The PDK used here is ASAP7 with modified .lib files: the timing, capacitance and power values were changed, while the .lef, .gds and wire RC files are unchanged. All results below are for the modified .lib, and differ from what the original PDK gives.

File: src/rtl/bcedn_cmp_stage.sv
// Second pipeline stage of the result checker: compares the latched result
// word with the golden word, keeps a saturating mismatch count and records
// the index and both words of the first mismatch seen in a run.
module bcedn_cmp_stage #(
   parameter int DATA_W = 24,
   parameter int IDX_W  = 18,
   parameter int ERR_W  = 16
) (
   input  logic              clk,
   input  logic              rst_n,
   input  logic              clear_i,
   input  logic              v1_i,
   input  logic [DATA_W-1:0] d1_i,
   input  logic [IDX_W-1:0]  idx_i,
   input  logic [DATA_W-1:0] rom_dout_i,
   output logic [ERR_W-1:0]  err_count_o,
   output logic [IDX_W-1:0]  first_err_idx_o,
   output logic [DATA_W-1:0] first_err_got_o,
   output logic [DATA_W-1:0] first_err_exp_o
);

   logic [ERR_W-1:0]  errCnt_q, errCnt_d;
   logic              haveErr_q, haveErr_d;
   logic [IDX_W-1:0]  firstIdx_q, firstIdx_d;
   logic [DATA_W-1:0] firstGot_q, firstGot_d;
   logic [DATA_W-1:0] firstExp_q, firstExp_d;
   logic              mismatch;

   assign mismatch = v1_i && (d1_i != rom_dout_i);

   // Next error state: clear at run start, else count mismatches and grab the first one
   always_comb begin
      errCnt_d   = errCnt_q;
      haveErr_d  = haveErr_q;
      firstIdx_d = firstIdx_q;
      firstGot_d = firstGot_q;
      firstExp_d = firstExp_q;
      if (clear_i) begin
         errCnt_d   = '0;
         haveErr_d  = 1'b0;
         firstIdx_d = '0;
         firstGot_d = '0;
         firstExp_d = '0;
      end else if (mismatch) begin
         if (errCnt_q != '1) begin
            errCnt_d = errCnt_q + ERR_W'(1);
         end
         if (!haveErr_q) begin
            haveErr_d  = 1'b1;
            firstIdx_d = idx_i;
            firstGot_d = d1_i;
            firstExp_d = rom_dout_i;
         end
      end
   end

   // Error bookkeeping registers
   always_ff @(posedge clk or negedge rst_n) begin
      if (!rst_n) begin
         errCnt_q   <= '0;
         haveErr_q  <= 1'b0;
         firstIdx_q <= '0;
         firstGot_q <= '0;
         firstExp_q <= '0;
      end else begin
         errCnt_q   <= errCnt_d;
         haveErr_q  <= haveErr_d;
         firstIdx_q <= firstIdx_d;
         firstGot_q <= firstGot_d;
         firstExp_q <= firstExp_d;
      end
   end

   assign err_count_o     = errCnt_q;
   assign first_err_idx_o = firstIdx_q;
   assign first_err_got_o = firstGot_q;
   assign first_err_exp_o = firstExp_q;

endmodule

File: config.mk
export PLATFORM = asap7
export DESIGN_NAME = bcedn_cmp_stage
export DESIGN_NICKNAME = d
export VERILOG_FILES = /design/src/rtl/bcedn_cmp_stage.sv
export SDC_FILE = /design/constraint.sdc
export NUM_CORES = 1
export LEC_CHECK = 0
export BUFFER_PORTS_ARGS = -buffer_cell BUFx2_ASAP7_75t_R
export CAP_MARGIN = 20
export CORE_MARGIN = 1.5
export CORE_UTILIZATION = 45
export CORNER = TC
export DETAILED_ROUTE_END_ITERATION = 6
export HOLD_SLACK_MARGIN = 8.0
export PLACE_DENSITY = 0.73
export SETUP_SLACK_MARGIN = 50.0
export SLEW_MARGIN = 20
export SYNTH_ARGS = -nofsm -noshare
export SYNTH_HDL_FRONTEND = slang
export SYNTH_SLANG_ARGS = --single-unit
export TC_NLDM_LIB_FILES = /design/modified/asap7sc7p5t_AO_RVT_TT_nldm_211120.lib /design/modified/asap7sc7p5t_INVBUF_RVT_TT_nldm_220122.lib /design/modified/asap7sc7p5t_OA_RVT_TT_nldm_211120.lib /design/modified/asap7sc7p5t_SIMPLE_RVT_TT_nldm_211120.lib /design/modified/asap7sc7p5t_SEQ_RVT_TT_nldm_220123.lib
File: constraint.sdc
# times in ps, capacitances in fF
create_clock -name clk -period 720 [get_ports clk]
set_clock_uncertainty 15 [all_clocks]
set_input_delay 0 -clock clk [delete_from_list [all_inputs] [get_ports clk]]
set_output_delay 0 -clock clk [all_outputs]
set_load 2 [all_outputs]
File: asap7_excerpts/config.mk
# From asap7/config.mk (excerpt)
# The design's config.mk overrides what is set with ?=.
export DONT_USE_CELLS          = *x1p*_ASAP7* *xp*_ASAP7*
export DONT_USE_CELLS          += SDF* ICG*
export IO_PLACER_H             ?= M4
export IO_PLACER_V             ?= M5
export MIN_ROUTING_LAYER       ?= M2
export MIN_CLK_ROUTING_LAYER   ?= M4
export MAX_ROUTING_LAYER       ?= M7
File: asap7_excerpts/tech.lef
# From asap7/lef/asap7_tech_1x_201209.lef (excerpt)
LAYER M2
  TYPE ROUTING ;
  DIRECTION HORIZONTAL ;
  WIDTH 0.018 ;
  PITCH 0.045 0.036 ;
END M2
LAYER M3
  TYPE ROUTING ;
  DIRECTION VERTICAL ;
  PITCH 0.036 ;
  WIDTH 0.018 ;
END M3
LAYER M4
  TYPE ROUTING ;
  DIRECTION HORIZONTAL ;
  PITCH 0.048 ;
  WIDTH 0.024 ;
END M4
LAYER M5
  TYPE ROUTING ;
  DIRECTION VERTICAL ;
  PITCH 0.048 ;
  WIDTH 0.024 ;
END M5
LAYER M6
  TYPE ROUTING ;
  DIRECTION HORIZONTAL ;
  PITCH 0.064 ;
  WIDTH 0.032 ;
END M6
LAYER M7
  TYPE ROUTING ;
  DIRECTION VERTICAL ;
  PITCH 0.064 ;
  WIDTH 0.032 ;
  TYPE ROUTING ;
  DIRECTION VERTICAL ;
END M7
# From asap7/lef/asap7sc7p5t_28_R_1x_220121a.lef (excerpt)
SITE asap7sc7p5t
  CLASS CORE ;
  SIZE 0.054 BY 0.270 ;
END asap7sc7p5t
File: asap7_excerpts/setRC.tcl
# From asap7/setRC.tcl (excerpt)
# kohm/um and fF/um, for estimates until the routed wires are extracted.
set_layer_rc -layer M2 -resistance 4.62311E-02 -capacitance 1.84542E-01
set_layer_rc -layer M3 -resistance 3.63251E-02 -capacitance 1.53955E-01
set_layer_rc -layer M4 -resistance 2.03083E-02 -capacitance 1.89434E-01
set_layer_rc -layer M5 -resistance 1.93005E-02 -capacitance 1.71593E-01
set_layer_rc -layer M6 -resistance 1.18619E-02 -capacitance 1.76146E-01
set_layer_rc -layer M7 -resistance 1.25311E-02 -capacitance 1.47030E-01
set_wire_rc -signal -resistance 3.23151E-02 -capacitance 1.73323E-01
set_wire_rc -clock -resistance 5.13971E-02 -capacitance 1.44549E-01
File: asap7_excerpts/modified/cells.lib
/* Modified .lib (not the original ASAP7 values) */
/* Excerpt of the modified library that the flow read. Cells: for some kinds of gate, the type with
   the most total area after synthesis (run 1). Some cells of the worst setup path after synthesis
   (run 1) are included. Some of that path's arcs have their delay table, with only the index points
   near the path's slews and loads. Further tables are examples, with their first few index points
   only. Units and nominal conditions, the same in each file, are given once. Other cells,
   attributes and tables are omitted. */
/* /design/modified/asap7sc7p5t_AO_RVT_TT_nldm_211120.lib (modified) */
library (asap7sc7p5t_AO_RVT_TT_nldm_211120) {
  delay_model : table_lookup;
  capacitive_load_unit (1,ff);
  leakage_power_unit : "1pW";
  time_unit : "1ps";
  voltage_unit : "1V";
  nom_voltage : 0.7;
  lu_table_template (delay_template_7x7_x1) {
    variable_1 : input_net_transition;
    variable_2 : total_output_net_capacitance;
  }
  power_lut_template (power_template_7x7_x1) {
    variable_1 : input_transition_time;
    variable_2 : total_output_net_capacitance;
  }
  cell (AO21x1_ASAP7_75t_R) {
    area : 0.08748;
    pin (Y) {
      direction : output;
      function : "(A1 * A2) + (B)";
      timing () {
        related_pin : "A2";
        timing_sense : positive_unate;
        timing_type : combinational;
        cell_fall (delay_template_7x7_x1) {
          index_1 ("5, 10, 20");
          index_2 ("0.72, 1.44, 2.88");
          values ( \
            "26.459, 30.6821, 38.0041", \
            "28.4493, 32.6774, 39.8538", \
            "32.674, 36.8906, 44.1951" \
          );
        }
      }
    }
    pin (A1) {
      direction : input;
      capacitance : 0.544905;
    }
    pin (A2) {
      direction : input;
      capacitance : 0.55862;
    }
    pin (B) {
      direction : input;
      capacitance : 0.559322;
    }
  }
  cell (AO22x2_ASAP7_75t_R) {
    area : 0.1458;
    leakage_power () {
      value : 427.385;
    }
    pin (Y) {
      direction : output;
      function : "(A1 * A2) + (B1 * B2)";
      internal_power () {
        related_pin : "B2";
        when : "(!A1 * !A2 * B1)";
        rise_power (power_template_7x7_x1) {
          index_1 ("5, 10");
          index_2 ("1.44, 2.88");
          values ( \
            "0.243239, 0.255126", \
            "0.237567, 0.248648" \
          );
        }
      }
    }
    pin (A1) {
      direction : input;
      capacitance : 0.49999;
    }
    pin (A2) {
      direction : input;
      capacitance : 0.547504;
    }
    pin (B1) {
      direction : input;
      capacitance : 0.535187;
    }
    pin (B2) {
      direction : input;
      capacitance : 0.573193;
    }
  }
}
/* /design/modified/asap7sc7p5t_INVBUF_RVT_TT_nldm_220122.lib (modified) */
library (asap7sc7p5t_INVBUF_RVT_TT_nldm_211120) {
  lu_table_template (delay_template_7x7_x1) {
    variable_1 : input_net_transition;
    variable_2 : total_output_net_capacitance;
  }
  power_lut_template (power_template_7x7_x1) {
    variable_1 : input_transition_time;
    variable_2 : total_output_net_capacitance;
  }
  cell (BUFx2_ASAP7_75t_R) {
    area : 0.0729;
    leakage_power () {
      value : 197.818;
    }
    pin (Y) {
      direction : output;
      function : "A";
    }
    pin (A) {
      direction : input;
      capacitance : 0.475508;
    }
  }
  cell (BUFx3_ASAP7_75t_R) {
    area : 0.08748;
    pin (Y) {
      direction : output;
      function : "A";
      timing () {
        related_pin : "A";
        timing_sense : positive_unate;
        timing_type : combinational;
        cell_fall (delay_template_7x7_x1) {
          index_1 ("10, 20, 40");
          index_2 ("1.44, 2.88, 5.76");
          values ( \
            "14.8496, 16.6588, 19.7021", \
            "17.8382, 19.6315, 22.658", \
            "22.8652, 24.7517, 27.8785" \
          );
        }
      }
    }
    pin (A) {
      direction : input;
      capacitance : 0.560335;
    }
  }
  cell (INVx1_ASAP7_75t_R) {
    area : 0.04374;
    leakage_power () {
      value : 104.876;
    }
    pin (Y) {
      direction : output;
      function : "!A";
      timing () {
        related_pin : "A";
        timing_sense : negative_unate;
        timing_type : combinational;
        cell_rise (delay_template_7x7_x1) {
          index_1 ("5, 10");
          index_2 ("0.72, 1.44");
          values ( \
            "9.60094, 13.6793", \
            "12.0921, 16.1461" \
          );
        }
      }
      internal_power () {
        related_pin : "A";
        rise_power (power_template_7x7_x1) {
          index_1 ("5, 10, 20");
          index_2 ("0.72, 1.44");
          values ( \
            "0.194522, 0.199611", \
            "0.185979, 0.190781", \
            "0.182984, 0.186019" \
          );
        }
      }
    }
    pin (A) {
      direction : input;
      capacitance : 0.477345;
    }
  }
}
/* /design/modified/asap7sc7p5t_OA_RVT_TT_nldm_211120.lib (modified) */
library (asap7sc7p5t_OA_RVT_TT_nldm_211120) {
  lu_table_template (delay_template_7x7_x1) {
    variable_1 : input_net_transition;
    variable_2 : total_output_net_capacitance;
  }
  cell (OA21x2_ASAP7_75t_R) {
    area : 0.10206;
    leakage_power () {
      value : 270.289;
    }
    pin (Y) {
      direction : output;
      function : "(A1 * B) + (A2 * B)";
      timing () {
        related_pin : "A2";
        timing_sense : positive_unate;
        timing_type : combinational;
        cell_fall (delay_template_7x7_x1) {
          index_1 ("10, 20, 40, 80");
          index_2 ("1.44, 2.88");
          values ( \
            "21.597, 24.5765", \
            "24.3065, 27.2849", \
            "29.4825, 32.4781", \
            "36.919, 40.099" \
          );
        }
      }
    }
    pin (A1) {
      direction : input;
      capacitance : 0.471481;
    }
    pin (A2) {
      direction : input;
      capacitance : 0.497157;
    }
    pin (B) {
      direction : input;
      capacitance : 0.486756;
    }
  }
}
/* /design/modified/asap7sc7p5t_SIMPLE_RVT_TT_nldm_211120.lib (modified) */
library (asap7sc7p5t_SIMPLE_RVT_TT_nldm_211120) {
  lu_table_template (delay_template_7x7_x1) {
    variable_1 : input_net_transition;
    variable_2 : total_output_net_capacitance;
  }
  cell (AND3x1_ASAP7_75t_R) {
    area : 0.08748;
    leakage_power () {
      value : 176.33;
    }
    pin (Y) {
      direction : output;
      function : "(A * B * C)";
      timing () {
        related_pin : "A";
        timing_sense : positive_unate;
        timing_type : combinational;
        cell_rise (delay_template_7x7_x1) {
          index_1 ("5, 10");
          index_2 ("0.72, 1.44, 2.88");
          values ( \
            "24.7506, 29.0247, 36.3342", \
            "26.2149, 30.5424, 37.768" \
          );
        }
      }
    }
    pin (A) {
      direction : input;
      capacitance : 0.53078;
    }
    pin (B) {
      direction : input;
      capacitance : 0.497714;
    }
    pin (C) {
      direction : input;
      capacitance : 0.497061;
    }
  }
  cell (NAND2x1_ASAP7_75t_R) {
    area : 0.08748;
    leakage_power () {
      value : 231.738;
    }
    pin (Y) {
      direction : output;
      function : "(!A) + (!B)";
      timing () {
        related_pin : "A";
        timing_sense : negative_unate;
        timing_type : combinational;
        cell_rise (delay_template_7x7_x1) {
          index_1 ("5, 10, 20");
          index_2 ("0.72, 1.44");
          values ( \
            "8.19791, 10.5396", \
            "9.55307, 11.9717", \
            "12.4431, 14.8161" \
          );
        }
      }
    }
    pin (A) {
      direction : input;
      capacitance : 0.722834;
    }
    pin (B) {
      direction : input;
      capacitance : 0.722942;
    }
  }
  cell (NOR2x1_ASAP7_75t_R) {
    area : 0.08748;
    leakage_power () {
      value : 115.709;
    }
    pin (Y) {
      direction : output;
      function : "(!A * !B)";
      timing () {
        related_pin : "A";
        timing_sense : negative_unate;
        timing_type : combinational;
        cell_rise (delay_template_7x7_x1) {
          index_1 ("5, 10");
          index_2 ("0.72, 1.44, 2.88");
          values ( \
            "7.02708, 9.15136, 13.3362", \
            "8.16553, 10.3066, 14.5132" \
          );
        }
      }
    }
    pin (A) {
      direction : input;
      capacitance : 0.680925;
    }
    pin (B) {
      direction : input;
      capacitance : 0.691682;
    }
  }
  cell (OR4x1_ASAP7_75t_R) {
    area : 0.10206;
    leakage_power () {
      value : 225.62;
    }
    pin (Y) {
      direction : output;
      function : "(A) + (B) + (C) + (D)";
      timing () {
        related_pin : "C";
        timing_sense : positive_unate;
        timing_type : combinational;
        cell_fall (delay_template_7x7_x1) {
          index_1 ("20, 40, 80");
          index_2 ("0.72, 1.44, 2.88, 5.76");
          values ( \
            "31.235, 34.5037, 39.7748, 48.611", \
            "34.3216, 37.5798, 42.8424, 51.6609", \
            "39.1238, 42.5275, 47.9955, 57.0228" \
          );
        }
      }
    }
    pin (A) {
      direction : input;
      capacitance : 0.506749;
    }
    pin (B) {
      direction : input;
      capacitance : 0.469077;
    }
    pin (C) {
      direction : input;
      capacitance : 0.46561;
    }
    pin (D) {
      direction : input;
      capacitance : 0.482147;
    }
  }
  cell (TIEHIx1_ASAP7_75t_R) {
    area : 0.04374;
    leakage_power () {
      value : 1.61337;
    }
    pin (H) {
      direction : output;
      function : "1";
    }
  }
  cell (XOR2x2_ASAP7_75t_R) {
    area : 0.16038;
    leakage_power () {
      value : 406.801;
    }
    pin (Y) {
      direction : output;
      function : "(A * !B) + (!A * B)";
      timing () {
        related_pin : "A";
        timing_sense : positive_unate;
        timing_type : combinational;
        when : "!B";
        cell_rise (delay_template_7x7_x1) {
          index_1 ("5, 10, 20");
          index_2 ("1.44, 2.88");
          values ( \
            "18.1419, 21.2187", \
            "19.0919, 22.1666", \
            "20.8535, 23.9139" \
          );
        }
      }
    }
    pin (A) {
      direction : input;
      capacitance : 0.663003;
    }
    pin (B) {
      direction : input;
      capacitance : 0.699862;
    }
  }
}
/* /design/modified/asap7sc7p5t_SEQ_RVT_TT_nldm_220123.lib (modified) */
library (asap7sc7p5t_SEQ_RVT_TT_nldm_220123) {
  lu_table_template (delay_template_7x7) {
    variable_1 : input_net_transition;
    variable_2 : total_output_net_capacitance;
  }
  power_lut_template (passive_power_template_7x1) {
    variable_1 : input_transition_time;
  }
  cell (DFFASRHQNx1_ASAP7_75t_R) {
    area : 0.37908;
    leakage_power () {
      value : 352.037;
    }
    pin (QN) {
      direction : output;
      function : "IQN";
      timing () {
        related_pin : "CLK";
        timing_sense : non_unate;
        timing_type : rising_edge;
        cell_fall (delay_template_7x7) {
          index_1 ("5, 10");
          index_2 ("0.72, 1.44, 2.88, 5.76");
          values ( \
            "45.5152, 50.5757, 58.478, 70.1614", \
            "47.0042, 52.0764, 59.9825, 71.6658" \
          );
        }
      }
    }
    pin (CLK) {
      direction : input;
      capacitance : 0.453641;
      internal_power () {
        when : "(!D * !RESETN * !SETN * !QN)";
        rise_power (passive_power_template_7x1) {
          index_1 ("5, 10, 20");
          values ( \
            "0.344448, 0.340699, 0.334404" \
          );
        }
      }
    }
    pin (D) {
      direction : input;
      capacitance : 0.550445;
    }
    pin (RESETN) {
      direction : input;
      capacitance : 0.724994;
    }
    pin (SETN) {
      direction : input;
      capacitance : 1.05786;
    }
    ff (IQN,IQNN) {
      clear : "!SETN";
      clocked_on : "CLK";
      next_state : "!D";
      preset : "!RESETN";
    }
  }
}
The following results are with the modified .lib, not the original.
== Yosys cells after proc, flatten, opt, wreduce, memory -nomap -nowiden ==
Cells that the tools add are included.

* Logic and storage cells: 28
* Output and inout port bits: 82
* Register bits after elaboration: 83
* Input bits: 70

* Reduce and logical (&&, ||, !) cells: 5
* Add/sub/neg operators: 1
* Mux-type cells: 14
* Equality and inequality tests: 3

{| class="wikitable"
|+ Operators with widths
! kind !! number
|-
| $mux W24 || 6
|-
| $mux W18 || 3
|-
| $mux W16 || 3
|-
| $ne A24 B24 Y1 || 1
|-
| $add A16 B1 Y16 const B || 1
|-
| $ne A16 B16 Y1 const B || 1
|-
| $reduce_and A2 Y1 || 2
|-
| $reduce_bool A2 Y1 || 2
|-
| $mux W1 || 2
|-
| $ne A2 B2 Y1 const B || 1
|-
| $logic_and A1 B1 Y1 || 1
|}

== Logic depth before layout (Yosys ltp) ==
Gate-level depths: netlist (run 1).

* Depth after elaboration: 4
* Gate-level depth with buffers: 8
* Mapped depth without buffers: 6

== Worst setup path before layout (run 1) ==
No wires, ideal clock.

* Kind: register to register
* Start: reg errCnt_q[3], in the netlist err_count_o[3]
* End: reg errCnt_q[7], in the netlist err_count_o[7]
* Clock period less this slack: 280.6 ps
* Stages on the path, launching flop included: 9
* Data required time: 698.6 ps
* Library setup time: 6.4 ps
* Arrival: 259.2 ps
* Path slack: 439.4 ps
* Buffers on the path: 2
* Path through: DFFASRHQNx1 OR5x1 OR4x1 OA21x2 OA21x2 BUFx6f AO21x1 OA211x2 BUFx3

* Cells in the longest elaborated chain, start to end: 4
* Elaborated cells on any way between the ends: 7
* Classes of those cells: add/sub: 1; eq/ne: 1; mux: 3; reduce/logical: 2

{| class="wikitable"
|+ RTL lines
! item !! line !! RTL
|-
| start: declaration || 22 || <nowiki>logic [ERR_W-1:0] errCnt_q, errCnt_d;</nowiki>
|-
| start signal: assignment || 66 || <nowiki>errCnt_q <= errCnt_d;</nowiki>
|-
| $add A16 B1 Y16 || 46 || <nowiki>errCnt_d = errCnt_q + ERR_W'(1);</nowiki>
|-
| $mux W16 || 45 || <nowiki>if (errCnt_q != '1) begin</nowiki>
|-
| $mux W16 || 44 || <nowiki>end else if (mismatch) begin</nowiki>
|-
| $mux W16 || 38 || <nowiki>if (clear_i) begin</nowiki>
|}

Parallel ways exist; a longest one is shown, timed or not. The select of a mux whose other input is x is not followed.
A chain may end at the register's enable or synchronous reset.

== Worst setup path in the final report (run 1) ==
* Start: in d1_i[7]
* End: reg firstExp_q[23], in the netlist first_err_exp_o[23]

* Cells in the longest elaborated chain, start to end: 4

{| class="wikitable"
|+ RTL lines
! item !! line !! RTL
|-
| start: declaration || 13 || <nowiki>input logic [DATA_W-1:0] d1_i,</nowiki>
|-
| $ne A24 B24 Y1 || 29 || <nowiki>assign mismatch = v1_i && (d1_i != rom_dout_i);</nowiki>
|-
| $logic_and A1 B1 Y1 || 29 ||
|-
| $reduce_bool A2 Y1 (no source line) || - ||
|-
| $reduce_and A2 Y1 (no source line) || - ||
|-
| end signal: assignment || 70 || <nowiki>firstExp_q <= firstExp_d;</nowiki>
|-
| end: declaration || 26 || <nowiki>logic [DATA_W-1:0] firstExp_q, firstExp_d;</nowiki>
|}

No other way between the ends.

== Use of the excerpt's cells after synthesis (run 1) ==
{| class="wikitable"
|+ Instances and area
! library cell !! number !! total area (µm²)
|-
| DFFASRHQNx1 || 83 || 31.464
|-
| AO22x2 || 40 || 5.832
|-
| INVx1 || 88 || 3.849
|-
| XOR2x2 || 24 || 3.849
|-
| OR4x1 || 17 || 1.735
|-
| BUFx2 || 17 || 1.239
|-
| AND3x1 || 10 || 0.875
|-
| AO21x1 || 9 || 0.787
|-
| OA21x2 || 7 || 0.714
|-
| NOR2x1 || 7 || 0.612
|-
| NAND2x1 || 6 || 0.525
|-
| BUFx3 || 2 || 0.175
|-
| TIEHIx1 || 1 || 0.044
|-
| other types (12) || 49 || 6.226
|-
| all cells || 360 || 57.926
|}

== Slew, load and delay along the worst setup path after synthesis (run 1) ==
No wires, ideal clock.

* Kind: register to register
* Clock arrival at the launching flip-flop: 0.0 ps

{| class="wikitable"
|+ Arc by arc
! library cell !! pins !! transitions !! input slew (ps) !! output load (fF) !! cell delay (ps)
|-
| DFFASRHQNx1 || CLK -> QN || rise -> fall || 0.0 || 1.56 || 49.7
|-
| OR5x1 || D -> Y || fall -> fall || 24.9 || 2.54 || 47.0
|-
| OR4x1 || C -> Y || fall -> fall || 23.4 || 2.57 || 39.2
|-
| OA21x2 || A2 -> Y || fall -> fall || 21.4 || 0.48 || 22.7
|-
| OA21x2 || B -> Y || fall -> fall || 7.1 || 1.07 || 14.5
|-
| BUFx6f || A -> Y || fall -> fall || 8.7 || 6.53 || 16.2
|-
| AO21x1 || A2 -> Y || fall -> fall || 9.8 || 0.33 || 26.1
|-
| OA211x2 || B -> Y || fall -> fall || 11.1 || 0.56 || 29.9
|-
| BUFx3 || A -> Y || fall -> fall || 10.8 || 0.55 || 14.0
|}

* Arrival: 259.2 ps
* Data required time: 698.6 ps
* Path slack: 439.4 ps

The following results are with the modified .lib, not the original.
==> results of run 1 <==
==> report_power, final <==
group          total, uW  internal [uW]  switching, uW
Clock               84.0           38.9           45.1
Sequential           121            119           2.03
Combinational       95.4           60.7           34.6
Total                301            219           81.8
==> synthesized netlist by cell type (all sizes together) (2+ instances only) <==
library cell and number:
OR4 17, DFFASRHQN 83, OA211 2, NOR2 7, AO22 66, OR3 2
INV 88, OR5 4, AO21 9, AND3 11, OR2 4, NAND2 6
BUF 21, AOI21 3, OA21 7, OAI21 2, XOR2 24
==> critical path, cell delays in order <==
cell    delay [ps]
BUFx2           13
BUFx2           14
BUFx2           15
XOR2x2          22
OR4x1           32
OR4x1           38
NOR2x1          34
OA21x2          93
AO22x1          60
BUFx2           17
==> layer usage <==
metal,track usage [%],share of wire [%]
M2,19.8,32
M3,18.1,51
M4,3.05,9.9
M5,4.11,7.1
M6,0,0
M7,0,0
==> worst paths after layout <==
kind	start	end	slack (ps)	depth (start not counted)
min in group asynchronous	rst_n	err_count_o[12]	18	8
max in group asynchronous	rst_n	first_err_idx_o[5]	592	9
max	d1_i[7]	first_err_exp_o[23]	372	10
max reg2reg	haveErr_q	first_err_idx_o[7]	410	4
min reg2reg	err_count_o[15]	err_count_o[15]	47	1
min	v1_i	err_count_o[15]	15	5
==> cell type report <==
type                       count  share of cell area (%)
timing repair buffer         432                    33.1
sequential                    83                    33.1
multi-input combinational    167                    22.0
inverter                      88                    4.05
tie                           83                    3.82
tap                           82                    2.52
clock buffer                  11                    1.12
clock inverter                 4                   0.291
==> stage by stage <==
stage	area, um2	setup WS [ps]	power (uW)	hold slack, ps	cells
after floorplan	61.5	439	161	-33.4	442
after global placement	73.3	381	183	4.84	655
after detailed placement	73.3	377	184	4.86	655
after CTS	84.5	406	281	-37.2	806
after global routing	95.0	374	309	13.5	950
final	95.0	372	301	15.3	950
==> flip-flops by register name, summed over array words and instances, names as in the netlist <==
name / flops
first_err_exp_o: 24
err_count_o: 16
first_err_idx_o: 18
haveErr_q: 1
first_err_got_o: 24
==> kinds of logic (layout without fill, tap and decap cells) <==
group	count (synthesis)	count (layout)	synth area share, %
DFF	83	83	54.3
other	1	83	0.0755
and+or+nand+nor	51	51	8.36
buffers and inverters	109	535	9.59
xor gates and xnor gates	24	24	6.64
AOI/OAI and AO/OA	92	92	21.0
==> results.sh, run 1 <==
export IMPL_crit_path_start_kind="primary input"
export IMPL_cts_sinks=83
export IMPL_post_route_util_pct=76.1
export IMPL_ys_ff_latch=83
export IMPL_dr_wl_m3_um=970
export IMPL_clockRootBuffer="BUFx4"
export IMPL_worstMarginPinSlew_ps=201
export IMPL_ctsHoldBuffers=136
export IMPL_slew_violations=0
export IMPL_overflow=0
export IMPL_path_max_fanout=66
export IMPL_grt_pass1_wl_um=2440
export IMPL_row_count=41
export IMPL_rsz0062_at_grt="false"
export IMPL_synth_area_per_cell_um2=0.161
export IMPL_io_pins=152
export IMPL_vias=5830
export IMPL_fillers=519
export IMPL_htreeDepth=3
export IMPL_maxCapViolations=0
export IMPL_ys_types=25
export IMPL_fin_crit_ps=348
export IMPL_place_hpwl_um=1060
export IMPL_m2Wirelength_um=599
export IMPL_die_w_um=14.3
export IMPL_cts_resized_gates=0
export IMPL_synth_area_leader_cell="DFFASRHQNx1"
export IMPL_yosysWarnings=1
export IMPL_die_area_um2=206
export IMPL_drtAntennaViolNets=0
export IMPL_first_pass_iters=3
export IMPL_setup_viol=0
export IMPL_clock_path_buffers=2
export IMPL_crit_required_ps=739
export IMPL_drt_iter0_markers=90
export IMPL_syn2layout_area_growth_pct=64.1
export IMPL_fin_nets=934
export IMPL_core_area_um2=125
export IMPL_relSlewSlack_pct=37.3
export IMPL_power_density_nw_per_um2=3170
export IMPL_drc=0
export IMPL_synthCells=360
export IMPL_seq_area_um2=31.5
export IMPL_grt_pass1_vias=4703
export IMPL_path_clk_slew_ps=20
export IMPL_cts_tree="built"
export IMPL_grt_max_degree=67
export IMPL_avgViaCountPerCell=6.14
export IMPL_drt_wl_total_um=1890
export IMPL_synthFlopType="DFFASRHQNx1"
export IMPL_n_antenna_cell=0
export IMPL_final_common_cell="BUFx2"
export IMPL_ys_seq_area_share_pct=54.3
export IMPL_clk_latency_ps=50
export IMPL_place_congestion=0.551
export IMPL_end_kind="flip-flop"
export IMPL_finalSetupTns_ps=0
export IMPL_total_leakage_power_uw=0.113
export IMPL_hold_class="in2reg"
export IMPL_synth_top_cells_by_area="DFFASRHQNx1 54%, AO22x2 10%, INVx1 6.6%, XOR2x2 6.6%, AO22x1 5.9%"
export IMPL_cp_arrival_ps=367
export IMPL_layout_drive_gt1_share_pct=60.6
export IMPL_initial_core_util_pct=46.4
export IMPL_netlist_area_leader_share_pct=54.3
export IMPL_path_class="in2reg"
export IMPL_multi_input_area_um2=20.9
export IMPL_status="complete, no violations"
export IMPL_portBuffers=151
export IMPL_netlist_area_um2=57.9
export IMPL_finalHoldViolations=0
export IMPL_ir_worst_vdd_mv=2.57
export IMPL_postCtsSetupBuffers=0
export IMPL_fmax_mhz=2870
export IMPL_cts_buffers=9
export IMPL_async_flop_share_pct=100
export IMPL_die_h_um=14.3
export IMPL_grt_use_total_pct=9.17
export IMPL_fin_crit_sh_pct=48.4
export IMPL_wl_per_cell_um=1.99
export IMPL_wl_m4_um=187
export IMPL_layout_common_cells="433 x BUFx2, 88 x INVx1, 83 x DFFASRHQNx1, 83 x TIEHIx1, 40 x AO22x2"
Power figures use the tool's default switching activity.
==> inputs of run 2 (changes only) <==
ABC_AREA = 1   (was default)
PLACE_DENSITY = 0.69   (was 0.73)
clock period = 360 ps   (was 720 ps; I/O delays follow)
The following results are with the modified .lib, not the original.
==> run 2 against run 1 <==
Effect of this change:
- die area grew 48%
- wire length increased by 13%
- sequential power rose by 110%
- combinational power grew to 3.0 times the previous value
- sequential cell count did not move
- via count up 23%
- count of clock-buffer cells in the layout is 1 lower
- non-clock buffer count is 33 higher
- critical path type is now reg2reg
- final cell count grew 35%
- total power grew 130%
==> results.sh, run 2 <==
export IMPL_slew_violations=0
export IMPL_yosys_top_cells_count="130 x NOR2x1, 113 x INVx1, 83 x DFFASRHQNx1"
export IMPL_ys_types=25
export IMPL_path_max_fanout=10
export IMPL_io_pins=152
export IMPL_ys_seq_area_share_pct=33.6
export IMPL_grt_use_total_pct=8.23
export IMPL_status="complete, no violations"
export IMPL_cp_arrival_ps=287
export IMPL_synth_area_per_cell_um2=0.144
export IMPL_seq_area_um2=31.5
export IMPL_ctsHoldBuffers=201
export IMPL_portBuffers=151
export IMPL_async_flop_share_pct=100
export IMPL_reg2reg_from="err_count_o[11]"
export IMPL_synth_top_cells_by_area="DFFASRHQNx1 34%, NOR2x1 12%, NAND3x1 12%, NOR3x1 8.2%, INVx1 5.3%"
export IMPL_wl_per_cell_um=1.66
export IMPL_clk_latency_ps=50
export IMPL_total_leakage_power_uw=0.154
export IMPL_synth_area_leader_cell="DFFASRHQNx1"
export IMPL_vias=7194
export IMPL_grt_pass1_wl_um=3240
export IMPL_first_pass_iters=3
export IMPL_synthFlopType="DFFASRHQNx1"
export IMPL_fin_crit_ps=266
export IMPL_cts_buffers=9
export IMPL_htreeDepth=3
export IMPL_n_antenna_cell=0
export IMPL_r2r_worst_path_cells=10
export IMPL_multi_input_area_um2=53.3
export IMPL_fin_total_pwr_uw=705
export IMPL_drt_iter0_markers=106
export IMPL_dpl_instance_area_um2=109
export IMPL_crit_path_start_kind="flip-flop"
export IMPL_core_area_um2=202
export IMPL_ys_ff_latch=83
export IMPL_fin_crit_sh_pct=73.9
export IMPL_die_w_um=17.4
export IMPL_fillers=991
export IMPL_setup_worst_path_start="err_count_o[11]"
export IMPL_critPathSlowestCell="DFFASRHQNx1"
export IMPL_drt_wl_total_um=2140
export IMPL_worstSetupEndpoint="err_count_o[9]"
export IMPL_cts_tree="built"
export IMPL_synth_most_common_cell="NOR2x1"
export IMPL_power_density_nw_per_um2=5320
export IMPL_clockRootBuffer="BUFx4"
export IMPL_relSlewSlack_pct=40.9
export IMPL_finalInstanceArea_um2=133
export IMPL_synthCells=651
export IMPL_layout_drive_gt1_share_pct=50.3
export IMPL_path_class="reg2reg"
export IMPL_initial_core_util_pct=46.4
export IMPL_netlist_area_leader_share_pct=33.6
export IMPL_crit_path_cell_trace="NOR2x1 -> INVx1 -> OR3x1 -> NOR2x2 -> NAND2x2 -> NAND3x1 -> OAI21x1 -> BUFx2 -> NOR2x2 -> BUFx2"
export IMPL_fmax_mhz=3760
export IMPL_grt_max_degree=84
export IMPL_row_count=52
export IMPL_drc=0
export IMPL_r2r_slack_ps=94
export IMPL_maxCapViolations=0
export IMPL_place_hpwl_um=1360
export IMPL_r2r_end="err_count_o[9]"
export IMPL_fin_nets=1247
export IMPL_drtAntennaViolNets=0
export IMPL_die_h_um=17.4
export IMPL_critPathMaxStageDelay_ps=66
export IMPL_worstMarginPinSlew_ps=189
export IMPL_final_common_cell="BUFx2"
export IMPL_yosysWarnings=1
export IMPL_cts_sinks=83
export IMPL_hold_class="in2reg"
export IMPL_clock_path_buffers=2
export IMPL_end_kind="flip-flop"
export IMPL_avgViaCountPerCell=5.60
export IMPL_finalHoldViolations=0
export IMPL_die_area_um2=304
export IMPL_grt_pass1_vias=6701
export IMPL_layout_common_cells="452 x BUFx2, 130 x NOR2x1, 111 x INVx1, 83 x DFFASRHQNx1, 83 x TIEHIx1"
export IMPL_netlist_area_um2=93.6
export IMPL_syn2layout_area_growth_pct=41.6
export IMPL_place_congestion=0.527
export IMPL_finalSetupTns_ps=0
export IMPL_ir_worst_vdd_mv=2.15
export IMPL_postCtsSetupBuffers=0
export IMPL_overflow=0
export IMPL_path_clk_slew_ps=19
export IMPL_setup_viol=0
export IMPL_crit_required_ps=381
export IMPL_rsz0062_at_grt="false"
[run 2: cells by family after synthesis]
logic type / Yosys count / share of synthesized area, %
compound gates: 20 / 2.45
xor+xnor: 58 / 10.1
buf+inv: 153 / 9.38
simple gates: 336 / 44.4
flops: 83 / 33.6
other cells: 1 / 0.0467
[run 2: how the worst min path moves through the flow]
stage	startpoint	end	slack, ps	cells past startpoint
after floorplan	rst_n	err_count_o[0]	-33	0
after global placement	idx_i[10]	first_err_idx_o[10]	7	3
after detailed placement	idx_i[10]	first_err_idx_o[10]	7	3
after CTS	d1_i[21]	first_err_got_o[21]	-31	5
after global routing	rom_dout_i[14]	first_err_exp_o[14]	7	7
final	v1_i	err_count_o[0]	7	6
[run 2: power by group]
group | leakage (uW) | internal [uW] | total, uW | switching (uW)
Clock | 0.00229 | 74.3 | 165 | 91.1
Combinational | 0.136 | 166 | 283 | 117
Sequential | 0.0154 | 249 | 257 | 8.00
Total | 0.154 | 489 | 705 | 216
[run 2: metal layers]
metal  wire length [um]  global-route usage [%]  vias up
M3                 1120                    16.9      361
M1                    -                       -     2890
M7                    0                       0        -
M5                   96                    3.08        0
M6                    0                       0        0
M2                  745                    17.3     3831
M4                  179                    2.79      112
[run 2: critical path, delay by kind of cell (launching register included)]
| kind | cells | cell delay [ps] |
|---|---|---|
| flops | 1 | 66 |
| buf+inv | 3 | 49 |
| simple gates | 6 | 105 |
| compound gates | 1 | 15 |
[run 2: final cells by class]
cell class                 instances  area share (%)
inverter                         121            4.19
clock inverter                     5           0.242
clock buffer                      10           0.748
tap                              104            2.29
timing repair buffer             465            25.8
tie                               83            2.74
sequential                        83            23.7
multi-input combinational        414            40.2
[run 2: through the flow]
step / util (%) / hold slack [ps] / cells / setup WS, ps
floorplan: - / -33.4 / 733 / 128
global placement: 54.2 / 7.31 / 969 / 120
detailed placement: 54.2 / 7.44 / 969 / 116
CTS: 62.1 / -30.9 / 1185 / 112
global route: 65.7 / 7.49 / 1285 / 79.9
finish: 65.7 / 6.98 / 1285 / 94.0
==> inputs of run 3 (changes only) <==
ABC_AREA = 0   (was 1)
PLACE_DENSITY = 0.73   (was 0.69)
clock period = 280 ps   (was 360 ps; I/O delays follow)
The following results are with the modified .lib, not the original.
==> run 3 against run 2 <==
Effect of this change:
- worst hold slack gained 3.9 ps
- clock power rose by 29%
- highest routed layer unchanged
- global-route usage increased by 1.5 points
- setup slack worse by 80 ps
- critical path type unchanged
- sequential power rose by 21%
- largest cell class is now non-clock buffers
- fmax increased by 0.16%
==> results.sh, run 3 (same netlist as run 1, synthesis figures left out) <==
export IMPL_clockRootBuffer="BUFx4"
export IMPL_place_hpwl_um=1130
export IMPL_layout_common_cells="428 x BUFx2, 86 x INVx1, 83 x DFFASRHQNx1, 83 x TIEHIx1, 42 x AO22x2"
export IMPL_finalInstanceArea_um2=98.5
export IMPL_r2r_worst_path_cells=7
export IMPL_die_h_um=14.3
export IMPL_power_density_nw_per_um2=7950
export IMPL_initial_core_util_pct=46.4
export IMPL_drt_iter0_markers=79
export IMPL_drtAntennaViolNets=0
export IMPL_cts_sinks=83
export IMPL_layout_drive_gt1_share_pct=62.7
export IMPL_die_area_um2=206
export IMPL_worstMarginPinSlew_ps=123
export IMPL_ir_worst_vdd_mv=7.05
export IMPL_r2r_slack_ps=14
export IMPL_fillers=554
export IMPL_cts_buffers=9
export IMPL_hold_class="in2reg"
export IMPL_grt_use_total_pct=9.74
export IMPL_holdWs_ps=10.9
export IMPL_grt_pass1_wl_um=2600
export IMPL_path_class="reg2reg"
export IMPL_htreeDepth=3
export IMPL_reg2reg_from="err_count_o[3]"
export IMPL_grt_pass1_vias=5042
export IMPL_fin_nets=962
export IMPL_avgViaCountPerCell=6.17
export IMPL_total_leakage_power_uw=0.123
export IMPL_fmax_mhz=3770
export IMPL_io_pins=152
export IMPL_holdPathEnd="first_err_exp_o[2]"
export IMPL_first_pass_iters=4
export IMPL_cts_tree="built"
export IMPL_die_w_um=14.3
export IMPL_grt_max_degree=48
export IMPL_path_common_cell="OR4x1"
export IMPL_finalHoldViolations=0
export IMPL_slew_violations=0
export IMPL_status="complete, no violations"
export IMPL_finalSetupTns_ps=0
export IMPL_fin_crit_sh_pct=94.8
export IMPL_setup_worst_path_start="err_count_o[3]"
export IMPL_path_clk_slew_ps=19
export IMPL_end_kind="flip-flop"
export IMPL_rsz0062_at_grt="true"
export IMPL_crit_buf_inv=1
export IMPL_multi_input_area_um2=21.2
export IMPL_place_congestion=0.556
export IMPL_crit_path_cell_trace="OR5x1 -> OR4x1 -> BUFx3 -> OR2x6 -> OR4x1 -> OAI21x1 -> AND3x1"
export IMPL_syn2layout_area_growth_pct=70.0
export IMPL_clock_path_buffers=2
export IMPL_n_antenna_cell=0
export IMPL_path_max_fanout=4
export IMPL_final_common_cell="BUFx2"
export IMPL_drt_wl_total_um=2020
export IMPL_fin_total_pwr_uw=783
export IMPL_cp_arrival_ps=284
export IMPL_dpl_instance_area_um2=75.0
export IMPL_wl_per_cell_um=2.06
export IMPL_setup_viol=0
export IMPL_critPathMaxStageDelay_ps=52
export IMPL_vias=6035
export IMPL_core_area_um2=125
export IMPL_r2r_end="err_count_o[14]"
export IMPL_fin_crit_ps=266
export IMPL_crit_path_start_kind="flip-flop"
export IMPL_min_path_cells=5
export IMPL_relSlewSlack_pct=61.6
export IMPL_maxCapViolations=0
export IMPL_row_count=41
export IMPL_crit_required_ps=298
export IMPL_drc=0
export IMPL_post_route_util_pct=78.8
export IMPL_critPathSlowestCell="DFFASRHQNx1"
export IMPL_overflow=0
export IMPL_portBuffers=151
export IMPL_min_from="rom_dout_i[2]"
export IMPL_seq_area_um2=31.5
export IMPL_crit_family="simple AND/OR/NAND/NOR gates"
export IMPL_clk_latency_ps=50
==> run 3: changes by cell type in the layout (fill, tap and decap cells not counted), sizes merged, moves of 17 or more <==
cell	change
NOR2	-143
NAND3	-70
AO22	+66
NAND2	-59
NOR3	-50
INV	-32
XNOR2	-24
OR4	+17
==> run 3: stage by stage <==
step           cells  worst slack, ps
5_1_grt          978             8.94
3_5_place_dp     671             7.09
6_report         978             14.4
3_3_place_gp     671             14.5
4_1_cts          835             13.8
2_1_floorplan    442           -0.491
==> run 3: how the worst max path moves through the flow <==
stage	slack [ps]	end	depth (start not counted)
floorplan	-0.5	err_count_o[7]	8
global placement	14	err_count_o[13]	7
detailed placement	7	err_count_o[2]	7
CTS	14	err_count_o[14]	7
global route	9	err_count_o[14]	7
finish	14	err_count_o[14]	7
==> run 3: worst min-delay path, cell delays in order <==
cell,delay [ps]
BUFx2,12
BUFx2,14
BUFx2,15
BUFx2,15
AO22x1,30
==> run 3: area by class of cell <==
cell class              instances  area share [%]
tie cells                      83            3.69
clock inverters                 6           0.488
inverters                      88            3.94
multi-input cells             167            21.5
clock buffers                   9           0.933
well taps                      82            2.43
flip-flops and latches         83            31.9
repair buffers                460            35.1
==> run 3: per-layer routing <==
metal / up-vias / global-route usage [%] / wire length [um]
M5: 0 / 3.97 / 154
M3: 530 / 20.7 / 1060
M7: - / 0 / 0
M4: 120 / 2.57 / 204
M6: 0 / 0 / 0
M2: 3209 / 20.4 / 601
M1: 2176 / - / -
==> run 3: power breakdown <==
part | total (uW) | switching (uW) | internal (uW)
combinational | 258 | 92.9 | 165
sequential | 312 | 4.86 | 307
clock | 213 | 116 | 97.1
total | 783 | 214 | 569
==> run 3: what timing repair did <==
| action | 4_1_cts | 5_1_grt |
|---|---|---|
| setup buffers | 7 | 7 |
| hold buffers | 141 | 136 |
| pin swaps | 17 | 9 |
| resized for setup | 8 | 6 |
| gates cloned | 1 | 0 |
| endpoints found under the setup margin | 16 | 28 |
| endpoints found under the hold margin | 111 | 63 |
